==> config.mk <==
export PLATFORM = asap7
export DESIGN_NAME = serial_dma_writer
export DESIGN_NICKNAME = d
export VERILOG_FILES = /design/src/rtl/serial_dma_writer.sv
export SDC_FILE = /design/constraint.sdc
export NUM_CORES = 1
export LEC_CHECK = 0
export ABC_AREA = 1
export BUFFER_PORTS_ARGS = -buffer_cell BUFx2_ASAP7_75t_R
export CAP_MARGIN = 20
export CORE_MARGIN = 2
export CORE_UTILIZATION = 45
export CORNER = TC
export DETAILED_ROUTE_END_ITERATION = 6
export PLACE_DENSITY = 0.67
export SYNTH_ARGS = -nofsm -noshare
export SYNTH_HDL_FRONTEND = slang
export SYNTH_SLANG_ARGS = --single-unit
==> constraint.sdc <==
# times in ps, capacitances in fF
create_clock -name HCLK -period 880 [get_ports HCLK]
set_input_delay 176 -clock HCLK [delete_from_list [all_inputs] [get_ports HCLK]]
set_output_delay 176 -clock HCLK [all_outputs]
set_load 5 [all_outputs]
==> src/rtl/serial_dma_writer.sv <==
// Packs an incoming byte stream into 32-bit words and writes them to memory
// through a single-cycle write strobe, starting at a latched base address.
module serial_dma_writer #(
  parameter bit BIG_ENDIAN = 1'b0,
  parameter int LEN_W      = 6
) (
  input  logic             HCLK,
  input  logic             HRESETn,
  input  logic             i_Start,
  input  logic [15:0]      i_RCC_DMA_ADDR_HIGH,
  input  logic [15:0]      i_RCC_DMA_ADDR_LOW,
  input  logic [LEN_W-1:0] i_RCC_BUFFER_LENGTH,
  input  logic [7:0]       i_serialized_input,
  input  logic             i_serialized_input_valid,
  output logic             o_ready,
  output logic [31:0]      mem_WR_addr,
  output logic             mem_write_flag,
  output logic [31:0]      HWDATA_toMem,
  output logic [1:0]       o_Deserialize_Counter,
  output logic [15:0]      o_Bytes_Counter,
  output logic             o_Busy,
  output logic             o_Done,
  output logic             o_Overrun
);

  // Byte handshake: a byte transfers on a rising edge where
  // i_serialized_input_valid and o_ready are both high; there is no back-pressure
  // on the memory side, the write strobe is always taken in its own cycle.
  typedef enum logic [1:0] {S_IDLE = 2'd0, S_ACTIVE = 2'd1, S_DONE = 2'd2} state_t;

  state_t           r_state;
  state_t           w_next_state;
  logic [31:0]      r_base;
  logic [LEN_W-1:0] r_len;
  logic [LEN_W-1:0] r_word_idx;
  logic [1:0]       r_slot;
  logic [15:0]      r_bytes;
  logic [31:0]      r_asm;
  logic             r_last_acc;
  logic             r_wr_flag;
  logic [31:0]      r_wr_addr;
  logic [31:0]      r_wr_data;
  logic             r_overrun;

  logic             w_ready;
  logic             w_accept;
  logic             w_start;
  logic [1:0]       w_pos;
  logic [31:0]      w_asm_next;
  logic [31:0]      w_word_addr;
  logic [LEN_W-1:0] w_word_idx_inc;

  always_ff @(posedge HCLK or negedge HRESETn) begin
    if (!HRESETn) r_state <= S_IDLE;
    else          r_state <= w_next_state;
  end

  always_comb begin
    w_next_state = r_state;
    case (r_state)
      S_IDLE:   if (i_Start) w_next_state = (i_RCC_BUFFER_LENGTH == '0) ? S_DONE : S_ACTIVE;
      S_ACTIVE: if (r_wr_flag && r_last_acc) w_next_state = S_DONE;
      S_DONE:   w_next_state = S_IDLE;
      default:  w_next_state = S_IDLE;
    endcase
  end

  // Ready drops as soon as the final byte is taken, so it is already low
  // during the last word's write strobe.
  always_comb begin
    w_ready = (r_state == S_ACTIVE) && !r_last_acc;
    o_Busy  = (r_state != S_IDLE);
    o_Done  = (r_state == S_DONE);
  end

  assign w_start        = (r_state == S_IDLE) && i_Start;
  assign w_accept       = i_serialized_input_valid && w_ready;
  assign w_pos          = BIG_ENDIAN ? 2'(2'd3 - r_slot) : r_slot;
  assign w_word_addr    = r_base + {{(30-LEN_W){1'b0}}, r_word_idx, 2'b00};
  assign w_word_idx_inc = r_word_idx + 1'b1;

  always_comb begin
    w_asm_next = r_asm;
    w_asm_next[w_pos*8 +: 8] = i_serialized_input;
  end

  always_ff @(posedge HCLK or negedge HRESETn) begin
    if (!HRESETn) begin
      r_base     <= '0;
      r_len      <= '0;
      r_word_idx <= '0;
      r_slot     <= '0;
      r_bytes    <= '0;
      r_asm      <= '0;
      r_last_acc <= 1'b0;
      r_wr_flag  <= 1'b0;
      r_wr_addr  <= '0;
      r_wr_data  <= '0;
      r_overrun  <= 1'b0;
    end else begin
      r_wr_flag <= 1'b0;
      if (w_start) begin
        r_base     <= {i_RCC_DMA_ADDR_HIGH, i_RCC_DMA_ADDR_LOW} & 32'hFFFF_FFFC;
        r_len      <= i_RCC_BUFFER_LENGTH;
        r_word_idx <= '0;
        r_slot     <= '0;
        r_bytes    <= '0;
        r_last_acc <= 1'b0;
        r_overrun  <= 1'b0;
      end else begin
        if (i_serialized_input_valid && !w_ready) r_overrun <= 1'b1;
        if (w_accept) begin
          r_asm   <= w_asm_next;
          r_slot  <= r_slot + 2'd1;
          r_bytes <= r_bytes + 16'd1;
          if (r_slot == 2'd3) begin
            r_wr_flag  <= 1'b1;
            r_wr_data  <= w_asm_next;
            r_wr_addr  <= w_word_addr;
            r_word_idx <= w_word_idx_inc;
            if (w_word_idx_inc == r_len) r_last_acc <= 1'b1;
          end
        end
      end
    end
  end

  assign o_ready               = w_ready;
  assign mem_WR_addr           = r_wr_addr;
  assign mem_write_flag        = r_wr_flag;
  assign HWDATA_toMem          = r_wr_data;
  assign o_Deserialize_Counter = r_slot;
  assign o_Bytes_Counter       = r_bytes;
  assign o_Overrun             = r_overrun;

endmodule

==> results of run 1 <==
state kept, by name, summed over array words and instances, names as in the netlist:
register	flops
r_last_acc	1
o_Deserialize_Counter	2
r_len	6
HWDATA_toMem	32
r_state	2
mem_WR_addr	30
r_base	30
r_word_idx	6
r_asm	24
o_Bytes_Counter	16
mem_write_flag	1
o_Overrun	1
worst min path at each step:
stage	from	to	cells past startpoint
CTS	mem_WR_addr[20]$_DFFE_PN0P_	mem_WR_addr[20]$_DFFE_PN0P_	1
global placement	mem_WR_addr[4]$_DFFE_PN0P_	mem_WR_addr[4]$_DFFE_PN0P_	1
global route	mem_WR_addr[4]$_DFFE_PN0P_	mem_WR_addr[4]$_DFFE_PN0P_	1
floorplan	mem_WR_addr[9]$_DFFE_PN0P_	mem_WR_addr[9]$_DFFE_PN0P_	1
detailed placement	mem_WR_addr[20]$_DFFE_PN0P_	mem_WR_addr[20]$_DFFE_PN0P_	1
finish	mem_WR_addr[20]$_DFFE_PN0P_	mem_WR_addr[20]$_DFFE_PN0P_	1
metal layers:
metal	wire, µm	track usage [%]	up-vias	share of wire, %
M1	-	-	3084	-
M2	956	16.57	4402	39
M3	1194	14.59	416	49
M4	195	2.000	98	8.0
M5	96	2.074	0	3.9
M6	0	0	0	0
M7	0	0	-	0
critical path: stages, from the launching register on:
cell and delay, ps:
DFFASRHQNx1 72, INVx2 18, NAND2x1 24, NOR2x2 21, NAND2x2 54, INVx2 118
NAND3x1 96, OA211x2 46
cell usage in the layout (no fill, tap or decap), drive strengths merged:
| master | synthesis | layout |
|---|---|---|
| AO21 | 126 | 126 |
| TIEHI | 1 | 151 |
| OAI22 | 2 | 2 |
| BUF | 41 | 155 |
| OR2 | 4 | 4 |
| NOR3 | 4 | 4 |
| OR4 | 3 | 3 |
| AOI21 | 30 | 30 |
| NAND2 | 55 | 55 |
| FA | 1 | 1 |
| OA21 | 20 | 20 |
| OR3 | 9 | 9 |
| AND3 | 24 | 24 |
| DFFASRHQN | 151 | 151 |
| OA211 | 1 | 1 |
| INV | 133 | 143 |
| AND4 | 7 | 7 |
| TIELO | 1 | 2 |
| XNOR2 | 9 | 9 |
| OAI21 | 25 | 25 |
| AO22 | 1 | 1 |
| AO32 | 6 | 6 |
| AND2 | 27 | 27 |
| CKINVDC | 0 | 2 |
| XOR2 | 25 | 25 |
| NOR2 | 143 | 143 |
| NAND3 | 13 | 13 |
per-stage QoR:
stage | total power [W] | instance area, µm²
2_1_floorplan | 0.0008160 | 127.1
3_3_place_gp | 0.0009075 | 137.0
3_5_place_dp | 0.0009121 | 137.0
4_1_cts | 0.001094 | 142.3
5_1_grt | 0.001128 | 142.3
6_report | 0.001084 | 142.3
final cells by class:
cell class | instances | area, µm²
fill | 1486 | 121.9
sequential | 151 | 57.24
multi-input combinational | 535 | 53.67
timing repair buffer | 135 | 9.973
tie | 153 | 6.692
inverter | 133 | 5.890
clock buffer | 20 | 3.820
tap | 120 | 3.499
clock inverter | 12 | 1.531
kinds of logic after synthesis:
group | synth area share (%)
AOI/OAI and AO/OA | 17.21
and+or+nand+nor | 22.58
DFF | 47.52
other | 0.07263
xor gates and xnor gates | 4.600
buffers and inverters | 7.844
adders and majority gates | 0.1695
where the power goes:
part           switching [W]  total, W  internal [W]
registers          0.0000782  0.000398      0.000320
clock network      0.0000858  0.000182     0.0000962
logic               0.000294  0.000504      0.000211
total               0.000458   0.00108      0.000626
==> metrics, run 1 <==
status=completed; setup_tns=0 ps; worst setup margin=398.5 ps; critical path class=reg -> reg; Async SR Flop Fraction=100.0%; Setup crit end kind=flop; row count=60; total track usage=7.204%; Max Cap Violations=0; vias in the first global route=7,362; drt drc=0; Syn Area/Cell=0.1397 µm²; drt wl/cell=1.940 µm; H-Tree Depth=4; post-synthesis register bit count=151; Util after Layout=53.87%; Peak Freq=2077 MHz; post-synthesis cell type count=35; Cell Area, Synth=120.4 µm²; hold-fix buffers at CTS=0; Num CTS Buffers=17; worst slew pin tran=243.5 ps; pwr/cell area=7618 mW/mm²; worst r2r path cells=7; CTS Buffer Depth=2; final setup fails=0; CP Launch Type=flop; hold_ws=56.16 ps; Critical Path End=o_Bytes_Counter[10]$_DFFE_PN0P_; min-delay worst type=reg -> reg; Reg-to-Reg End=o_Bytes_Counter[10]$_DFFE_PN0P_; RSZ-0062 raised after global routing=false; Clock Latency Late Sink=86 ps; top cell type by total area after synthesis=DFFASRHQNx1; clock slew at reported path FFs=17 ps; DR vias/cell=6.354; Port Buffers=132; CTS tree=done; CP Data Required Time=948 ps; Ports=137; Die Wd=20.36 µm; most common cell in the netlist=DFFASRHQNx1; clk sinks=151; Synth top cells by count=DFFASRHQNx1 (151), NOR2x1 (137), INVx1 (128); Worst R2R Start=r_state[0]$_DFFE_PN0P_; min cycle time layout=481.5 ps; Detailed Place HPWL=1784 µm; final hold violation count=0; via count=8,000; Synth top area share=47.52%; die area=414.5 µm²; Initial Util=45.59%; RD Place Congestion=0.5464; final period utilization=54.72%; worst path arrival time=549 ps; Area growth syn-to-layout=18.16%; crit-path max FO=51; dpl cells=1,227; first-pass GRT wire length=3866 µm; area of the core=264.2 µm²; peak supply drop=2.985 mV; Chip Height=20.36 µm; most common flop cell mapped by yosys=DFFASRHQNx1; global route total overflow=0; worst relative slew slack=23.90%; setup bufs post-CTS=0; DRT iter0 DRCs=199; synth top area cells=DFFASRHQNx1 (48%), NOR2x1 (10%), AO21x1 (9.1%), INVx1 (4.6%), NAND2x1 (3.8%); largest net degree at the start of global routing=102; layout cell share with drive strength beyond 1=23.00%; ANT nets after route=0; Final Skew=6.575 ps; sequential fraction of the synthesis area=47.52%; Final Slew Violations=0; Synth Instances=862; Worst Setup SP=r_state[0]$_DFFE_PN0P_; worst reg-to-reg setup slack=398 ps; final net count=1,177; Yosys warning total=1; pre-CTS setup slack=331.5 ps; antenna cell count=0; post-CTS resize count=0; DR pass1 iterations=3; routed wire length=2443 µm; clk root buf=BUFx4; static leakage=91.15 nW; fin cells=1,259
No activity file was read; power rests on OpenSTA's default activity.
==> inputs of run 2 (changes only) <==
==> constraint.sdc (replaced) <==
# times in ps, capacitances in fF
create_clock -name HCLK -period 460 [get_ports HCLK]
set_input_delay 92 -clock HCLK [delete_from_list [all_inputs] [get_ports HCLK]]
set_output_delay 92 -clock HCLK [all_outputs]
set_load 5 [all_outputs]
==> run 2 against run 1 <==
Sequential cell count did not move. Critical path depth did not move. Sequential share of layout area fell by 0.25 points. Design area rose by 0.63%. Sequential power rose by 91%.
==> metrics, run 2 (synthesis results as in run 1) <==
status=completed; Ports=137; global route total overflow=0; area of the core=264.2 µm²; crit-path max FO=21; Worst R2R Start=r_state[1]$_DFFE_PN0P_; DR vias/cell=6.329; FF+latch area=57.24 µm²; final setup fails=0; Initial Util=45.59%; Max Cap Violations=0; Detailed Place HPWL=1831 µm; Reg-to-Reg End=o_Bytes_Counter[14]$_DFFE_PN0P_; switching power=0.0008877 W; fillers=1,402; hold_ws=25.79 ps; final net count=1,182; worst r2r path cells=7; Peak Freq=2729 MHz; Cell Int Power=0.001194 W; Min-Delay Endpoint=r_base[3]$_DFFE_PN0P_; drt wl/cell=1.962 µm; worst relative slew slack=30.91%; static leakage=92.44 nW; routed wire length=2480 µm; Final Slew Violations=0; pwr/cell area=14,540 mW/mm²; layout cell share with drive strength beyond 1=23.34%; Clock Latency Late Sink=85 ps; antenna cell count=0; H-Tree Depth=4; worst path arrival time=431 ps; worst slew pin tran=221.1 ps; RSZ-0062 raised after global routing=false; Final Skew=6.123 ps; Port Buffers=132; largest net degree at the start of global routing=78; first-pass GRT wire length=3898 µm; ANT nets after route=0; CP Launch Type=flop; DRT iter0 DRCs=157; critical path class=reg -> reg; min cycle time layout=366.4 ps; Num CTS Buffers=17; fin cells=1,264; min-delay src=i_RCC_DMA_ADDR_LOW[3]; Reg power frac=36.6%; clk root buf=BUFx4; total track usage=7.287%; Clock Power Share=16.8%; CTS Buffer Depth=2; clock slew at reported path FFs=18 ps; power share of the combinational group=46.6%; DR pass1 iterations=4; hold-fix buffers at CTS=0; row count=60; via count=8,000; drt drc=0; Pwr Total=0.002082 W; RD Place Congestion=0.5563; min-delay worst type=in -> reg; Util after Layout=54.21%; final period utilization=79.66%; max FFs per register=32; Die Wd=20.36 µm; vias in the first global route=7,426; Sw Ratio=42.64%; post-CTS resize count=0; setup bufs post-CTS=0; Area growth syn-to-layout=18.90%; CP Data Required Time=525 ps; dpl cells=1,232; Setup crit end kind=flop; setup_tns=0 ps; Hold Path Depth=2; clk sinks=151; worst reg-to-reg setup slack=94 ps; most frequent cells in the layout=DFFASRHQNx1 (151), TIEHIx1 (151), NOR2x1 (137), BUFx2 (131), INVx1 (128); multi-input logic area=53.67 µm²; peak supply drop=6.064 mV; final hold violation count=0; Chip Height=20.36 µm; die area=414.5 µm²; CTS tree=done
-- run 2: layer usage --
layer  vias to the layer above  wire length, µm  GRT usage [%]
M3                         407             1233          14.94
M6                           0                0              0
M7                           -                0              0
M4                          98              199          2.000
M5                           0              105          2.189
M1                        3094                -              -
M2                        4401              942          16.49
-- run 2: how the worst max path moves through the flow --
stage / startpoint / end / slack [ps] / depth (start not counted)
floorplan: r_word_idx[1]$_DFFE_PN0P_ / mem_WR_addr[30]$_DFFE_PN0P_ / 148 / 9
global placement: i_Start / o_Bytes_Counter[13]$_DFFE_PN0P_ / 81 / 8
detailed placement: i_Start / o_Bytes_Counter[13]$_DFFE_PN0P_ / 81 / 8
CTS: r_state[1]$_DFFE_PN0P_ / o_Bytes_Counter[14]$_DFFE_PN0P_ / 95 / 7
global route: r_state[1]$_DFFE_PN0P_ / o_Bytes_Counter[14]$_DFFE_PN0P_ / 82 / 7
finish: r_state[1]$_DFFE_PN0P_ / o_Bytes_Counter[14]$_DFFE_PN0P_ / 94 / 7
-- run 2: area by class of cell --
type	instances	area share (%)
clock buffer	18	2.474
clock inverter	14	1.415
inverter	133	4.113
multi-input combinational	535	37.48
sequential	151	39.97
tap	120	2.443
tie	153	4.673
timing repair buffer	140	7.432
-- run 2: worst max-delay path, stage by stage, from the launching register on --
cell	delay (ps)
DFFASRHQNx1	74
NAND2x1	26
NOR2x2	54
INVx2	59
AND2x2	43
OR3x1	40
NOR3x1	21
OA21x2	27
-- run 2: metrics by stage --
step / setup WS, ps / area [µm²]
4_1_cts: 94.89 / 143.2
2_1_floorplan: 147.6 / 127.1
6_report: 93.55 / 143.2
3_3_place_gp: 81.45 / 137.6
3_5_place_dp: 80.97 / 137.6
5_1_grt: 81.72 / 143.2
-- run 2: power by group through the flow --
stage | Sequential (W) | Clock, W | Combinational (W)
CTS | 0.000763 | 0.000352 | 0.000981
detailed placement | 0.000772 | 0 | 0.000978
finish | 0.000762 | 0.000349 | 0.000971
global route | 0.000775 | 0.000365 | 0.00102
floorplan | 0.000743 | 0 | 0.000818
global placement | 0.000770 | 0 | 0.000969
==> inputs of run 3 (changes only) <==
--- a/config.mk
+++ b/config.mk
@@ -5,7 +5,7 @@
 export SDC_FILE = /design/constraint.sdc
 export NUM_CORES = 1
 export LEC_CHECK = 0
-export ABC_AREA = 1
+export ABC_AREA = 0
 export BUFFER_PORTS_ARGS = -buffer_cell BUFx2_ASAP7_75t_R
 export CAP_MARGIN = 20
 export CORE_MARGIN = 2
==> constraint.sdc (replaced) <==
# times in ps, capacitances in fF
create_clock -name HCLK -period 380 [get_ports HCLK]
set_input_delay 76 -clock HCLK [delete_from_list [all_inputs] [get_ports HCLK]]
set_output_delay 76 -clock HCLK [all_outputs]
set_load 5 [all_outputs]
==> run 3 against run 2 <==
Non-clock buffer count grew 12. Largest power group unchanged. First-iteration DRC count grew 48%. Global-route usage shrank 0.16 points. Register-to-register slack lost 59 ps. Worst setup slack lost 62 ps. Design area shrank 3.6%. Sequential power grew 29%. Cell count shrank 7.3%. Sequential cell count is the same. Sequential share of layout area grew 1.5 points.
==> metrics, run 3 <==
die area=397.1 µm²; final hold violation count=0; drt drc=0; grt M3 use=13.80%; worst r2r path cells=5; post-synthesis register bit count=151; Die Wd=19.93 µm; Crit. path cell count=3; Slowest-stage cell, CP=DFFASRHQNx1; top cell type by total area after synthesis=DFFASRHQNx1; DR vias/cell=6.602; Setup crit end kind=output port; max incr delay on CP=85 ps; sequential fraction of the synthesis area=50.14%; clk sinks=151; worst path arrival time=273 ps; DR pass1 iterations=4; Detailed Place HPWL=1718 µm; Syn Area/Cell=0.1475 µm²; min cycle time layout=348.6 ps; worst path cell trace=INVx1 -> AND3x1 -> BUFx2; Synth top cells by count=DFFASRHQNx1 (151), INVx1 (94), NAND2x1 (70); synth top area cells=DFFASRHQNx1 (50%), NAND2x1 (5.4%), OA21x2 (4.6%), AO21x1 (4.6%), NOR2x1 (3.8%); M2 Use GR=16.52%; Async SR Flop Fraction=100.0%; Cell Area, Synth=114.2 µm²; post-synthesis cell type count=38; DP Area=131.7 µm²; final net count=1,094; global route total overflow=0; most common flop cell mapped by yosys=DFFASRHQNx1; post-CTS resize count=0; fillers=1,377; Initial Util=46.07%; Worst Setup SP=r_state[0]$_DFFE_PN0P_; Max Cap Violations=0; final setup fails=0; clock slew at reported path FFs=18 ps; CP Data Required Time=304 ps; pwr/cell area=19,680 mW/mm²; vias in the first global route=7,003; row count=58; Worst path top cell family by delay=flip-flops; Synth top area share=50.14%; RSZ-0062 raised after global routing=false; CTS tree=done; crit-path max FO=8; Worst R2R Start=r_word_idx[2]$_DFFE_PN0P_; max FFs per register=32; Peak Freq=2868 MHz; worst relative slew slack=39.16%; area of the core=247.8 µm²; routed wire length=2321 µm; first-pass GRT wire length=3634 µm; setup bufs post-CTS=0; worst path bufs/invs=2; static leakage=91.57 nW; setup_tns=0 ps; CTS Buffer Depth=2; H-Tree Depth=4; critical path class=reg -> out; worst reg-to-reg setup slack=35 ps; hold_ws=9.979 ps; Num CTS Buffers=17; Yosys warning total=1; Synth Instances=774; DRT iter0 DRCs=233; via count=7,737; CP Launch Type=flop; Clock Latency Late Sink=87 ps; total track usage=7.131%; busiest grt layer=M2; largest net degree at the start of global routing=77; fin cells=1,172; Reg-to-Reg End=mem_WR_addr[17]$_DFFE_PN0P_; Final Slew Violations=0; layout cell share with drive strength beyond 1=32.86%; Ports=137; RD Place Congestion=0.5375; worst slew pin tran=194.7 ps; Port Buffers=132; hold-fix buffers at CTS=0; clk root buf=BUFx4; Critical Path End=o_ready; design area=138.0 µm²; final period utilization=91.74%; Final Skew=6.433 ps; Area growth syn-to-layout=20.92%; peak supply drop=6.350 mV; most frequent cells in the layout=DFFASRHQNx1 (151), TIEHIx1 (151), BUFx2 (131), INVx1 (93), NAND2x1 (70); drt wl/cell=1.980 µm; antenna cell count=0; ANT nets after route=0; status=completed; Chip Height=19.93 µm; most common cell in the netlist=DFFASRHQNx1; min-delay worst type=in -> reg; dpl cells=1,140; GR Layer Usage M4=2.623%
[run 3: changes by cell type after synthesis, sizes merged, moves of 16 or more]
cell,previous run,this run
AO21,126,60
AOI21,30,3
INV,133,94
NOR2,143,50
OA21,20,52
OA211,1,18
OR3,9,32
OR4,3,31
XOR2,25,9
[run 3: cell families after synthesis]
logic type      Yosys count  share of synthesized area, %
compound gates          180                         17.36
buf+inv                 147                         7.305
flops                   151                         50.14
other cells               2                       0.07663
fa+ha+maj                 4                        0.5236
simple gates            266                         21.20
xor+xnor                 24                         3.397
[run 3: report_power, final]
group	internal (W)	total, W	switching [W]	leakage, nW
combinational	0.000602	0.00130	0.000698	57.4
sequential	0.000788	0.000981	0.000193	26.9
clock	0.000218	0.000435	0.000217	7.27
[run 3: worst register-to-register path: stages (launching register included)]
cell and delay [ps]:
DFFASRHQNx1 92, OA222x2 48, OR3x1 43, OA22x2 58, OR5x1 59, OA211x2 38
[run 3: worst min-delay path by stage]
stage                                            start                      endpoint  slack (ps)  depth (start not counted)
after global routing            i_RCC_DMA_ADDR_LOW[13]        r_base[13]$_DFFE_PN0P_           4                          2
after global placement    HWDATA_toMem[31]$_DFFE_PN0P_  HWDATA_toMem[31]$_DFFE_PN0P_          56                          1
after floorplan                                HRESETn   HWDATA_toMem[0]$_DFFE_PN0P_          55                          0
after CTS                        i_RCC_DMA_ADDR_LOW[9]         r_base[9]$_DFFE_PN0P_           8                          2
after detailed placement  HWDATA_toMem[31]$_DFFE_PN0P_  HWDATA_toMem[31]$_DFFE_PN0P_          57                          1
final                            i_RCC_DMA_ADDR_LOW[9]         r_base[9]$_DFFE_PN0P_          10                          2
[run 3: layout make-up]
type	instances	area (µm²)	share of cell area, %
clock buffer	18	3.543	2.567
clock inverter	14	2.785	2.017
inverter	94	4.155	3.010
multi-input combinational	474	48.49	35.13
sequential	151	57.24	41.47
tap	116	3.383	2.450
tie	153	6.692	4.848
timing repair buffer	152	11.75	8.513
[run 3: per-layer routing]
layer | wire length (µm) | vias up
M1 | - | 2931
M2 | 915 | 4312
M3 | 1115 | 399
M4 | 198 | 95
M5 | 92 | 0
M6 | 0 | 0
M7 | 0 | -
[run 3: metrics by stage]
step,total power [W],util (%),setup WS (ps)
after floorplan,0.002058,-,30.91
after global placement,0.002291,53.16,44.49
after detailed placement,0.002303,53.16,42.35
after CTS,0.002736,55.71,28.69
after global routing,0.002819,55.71,19.21
final,0.002717,55.71,31.37
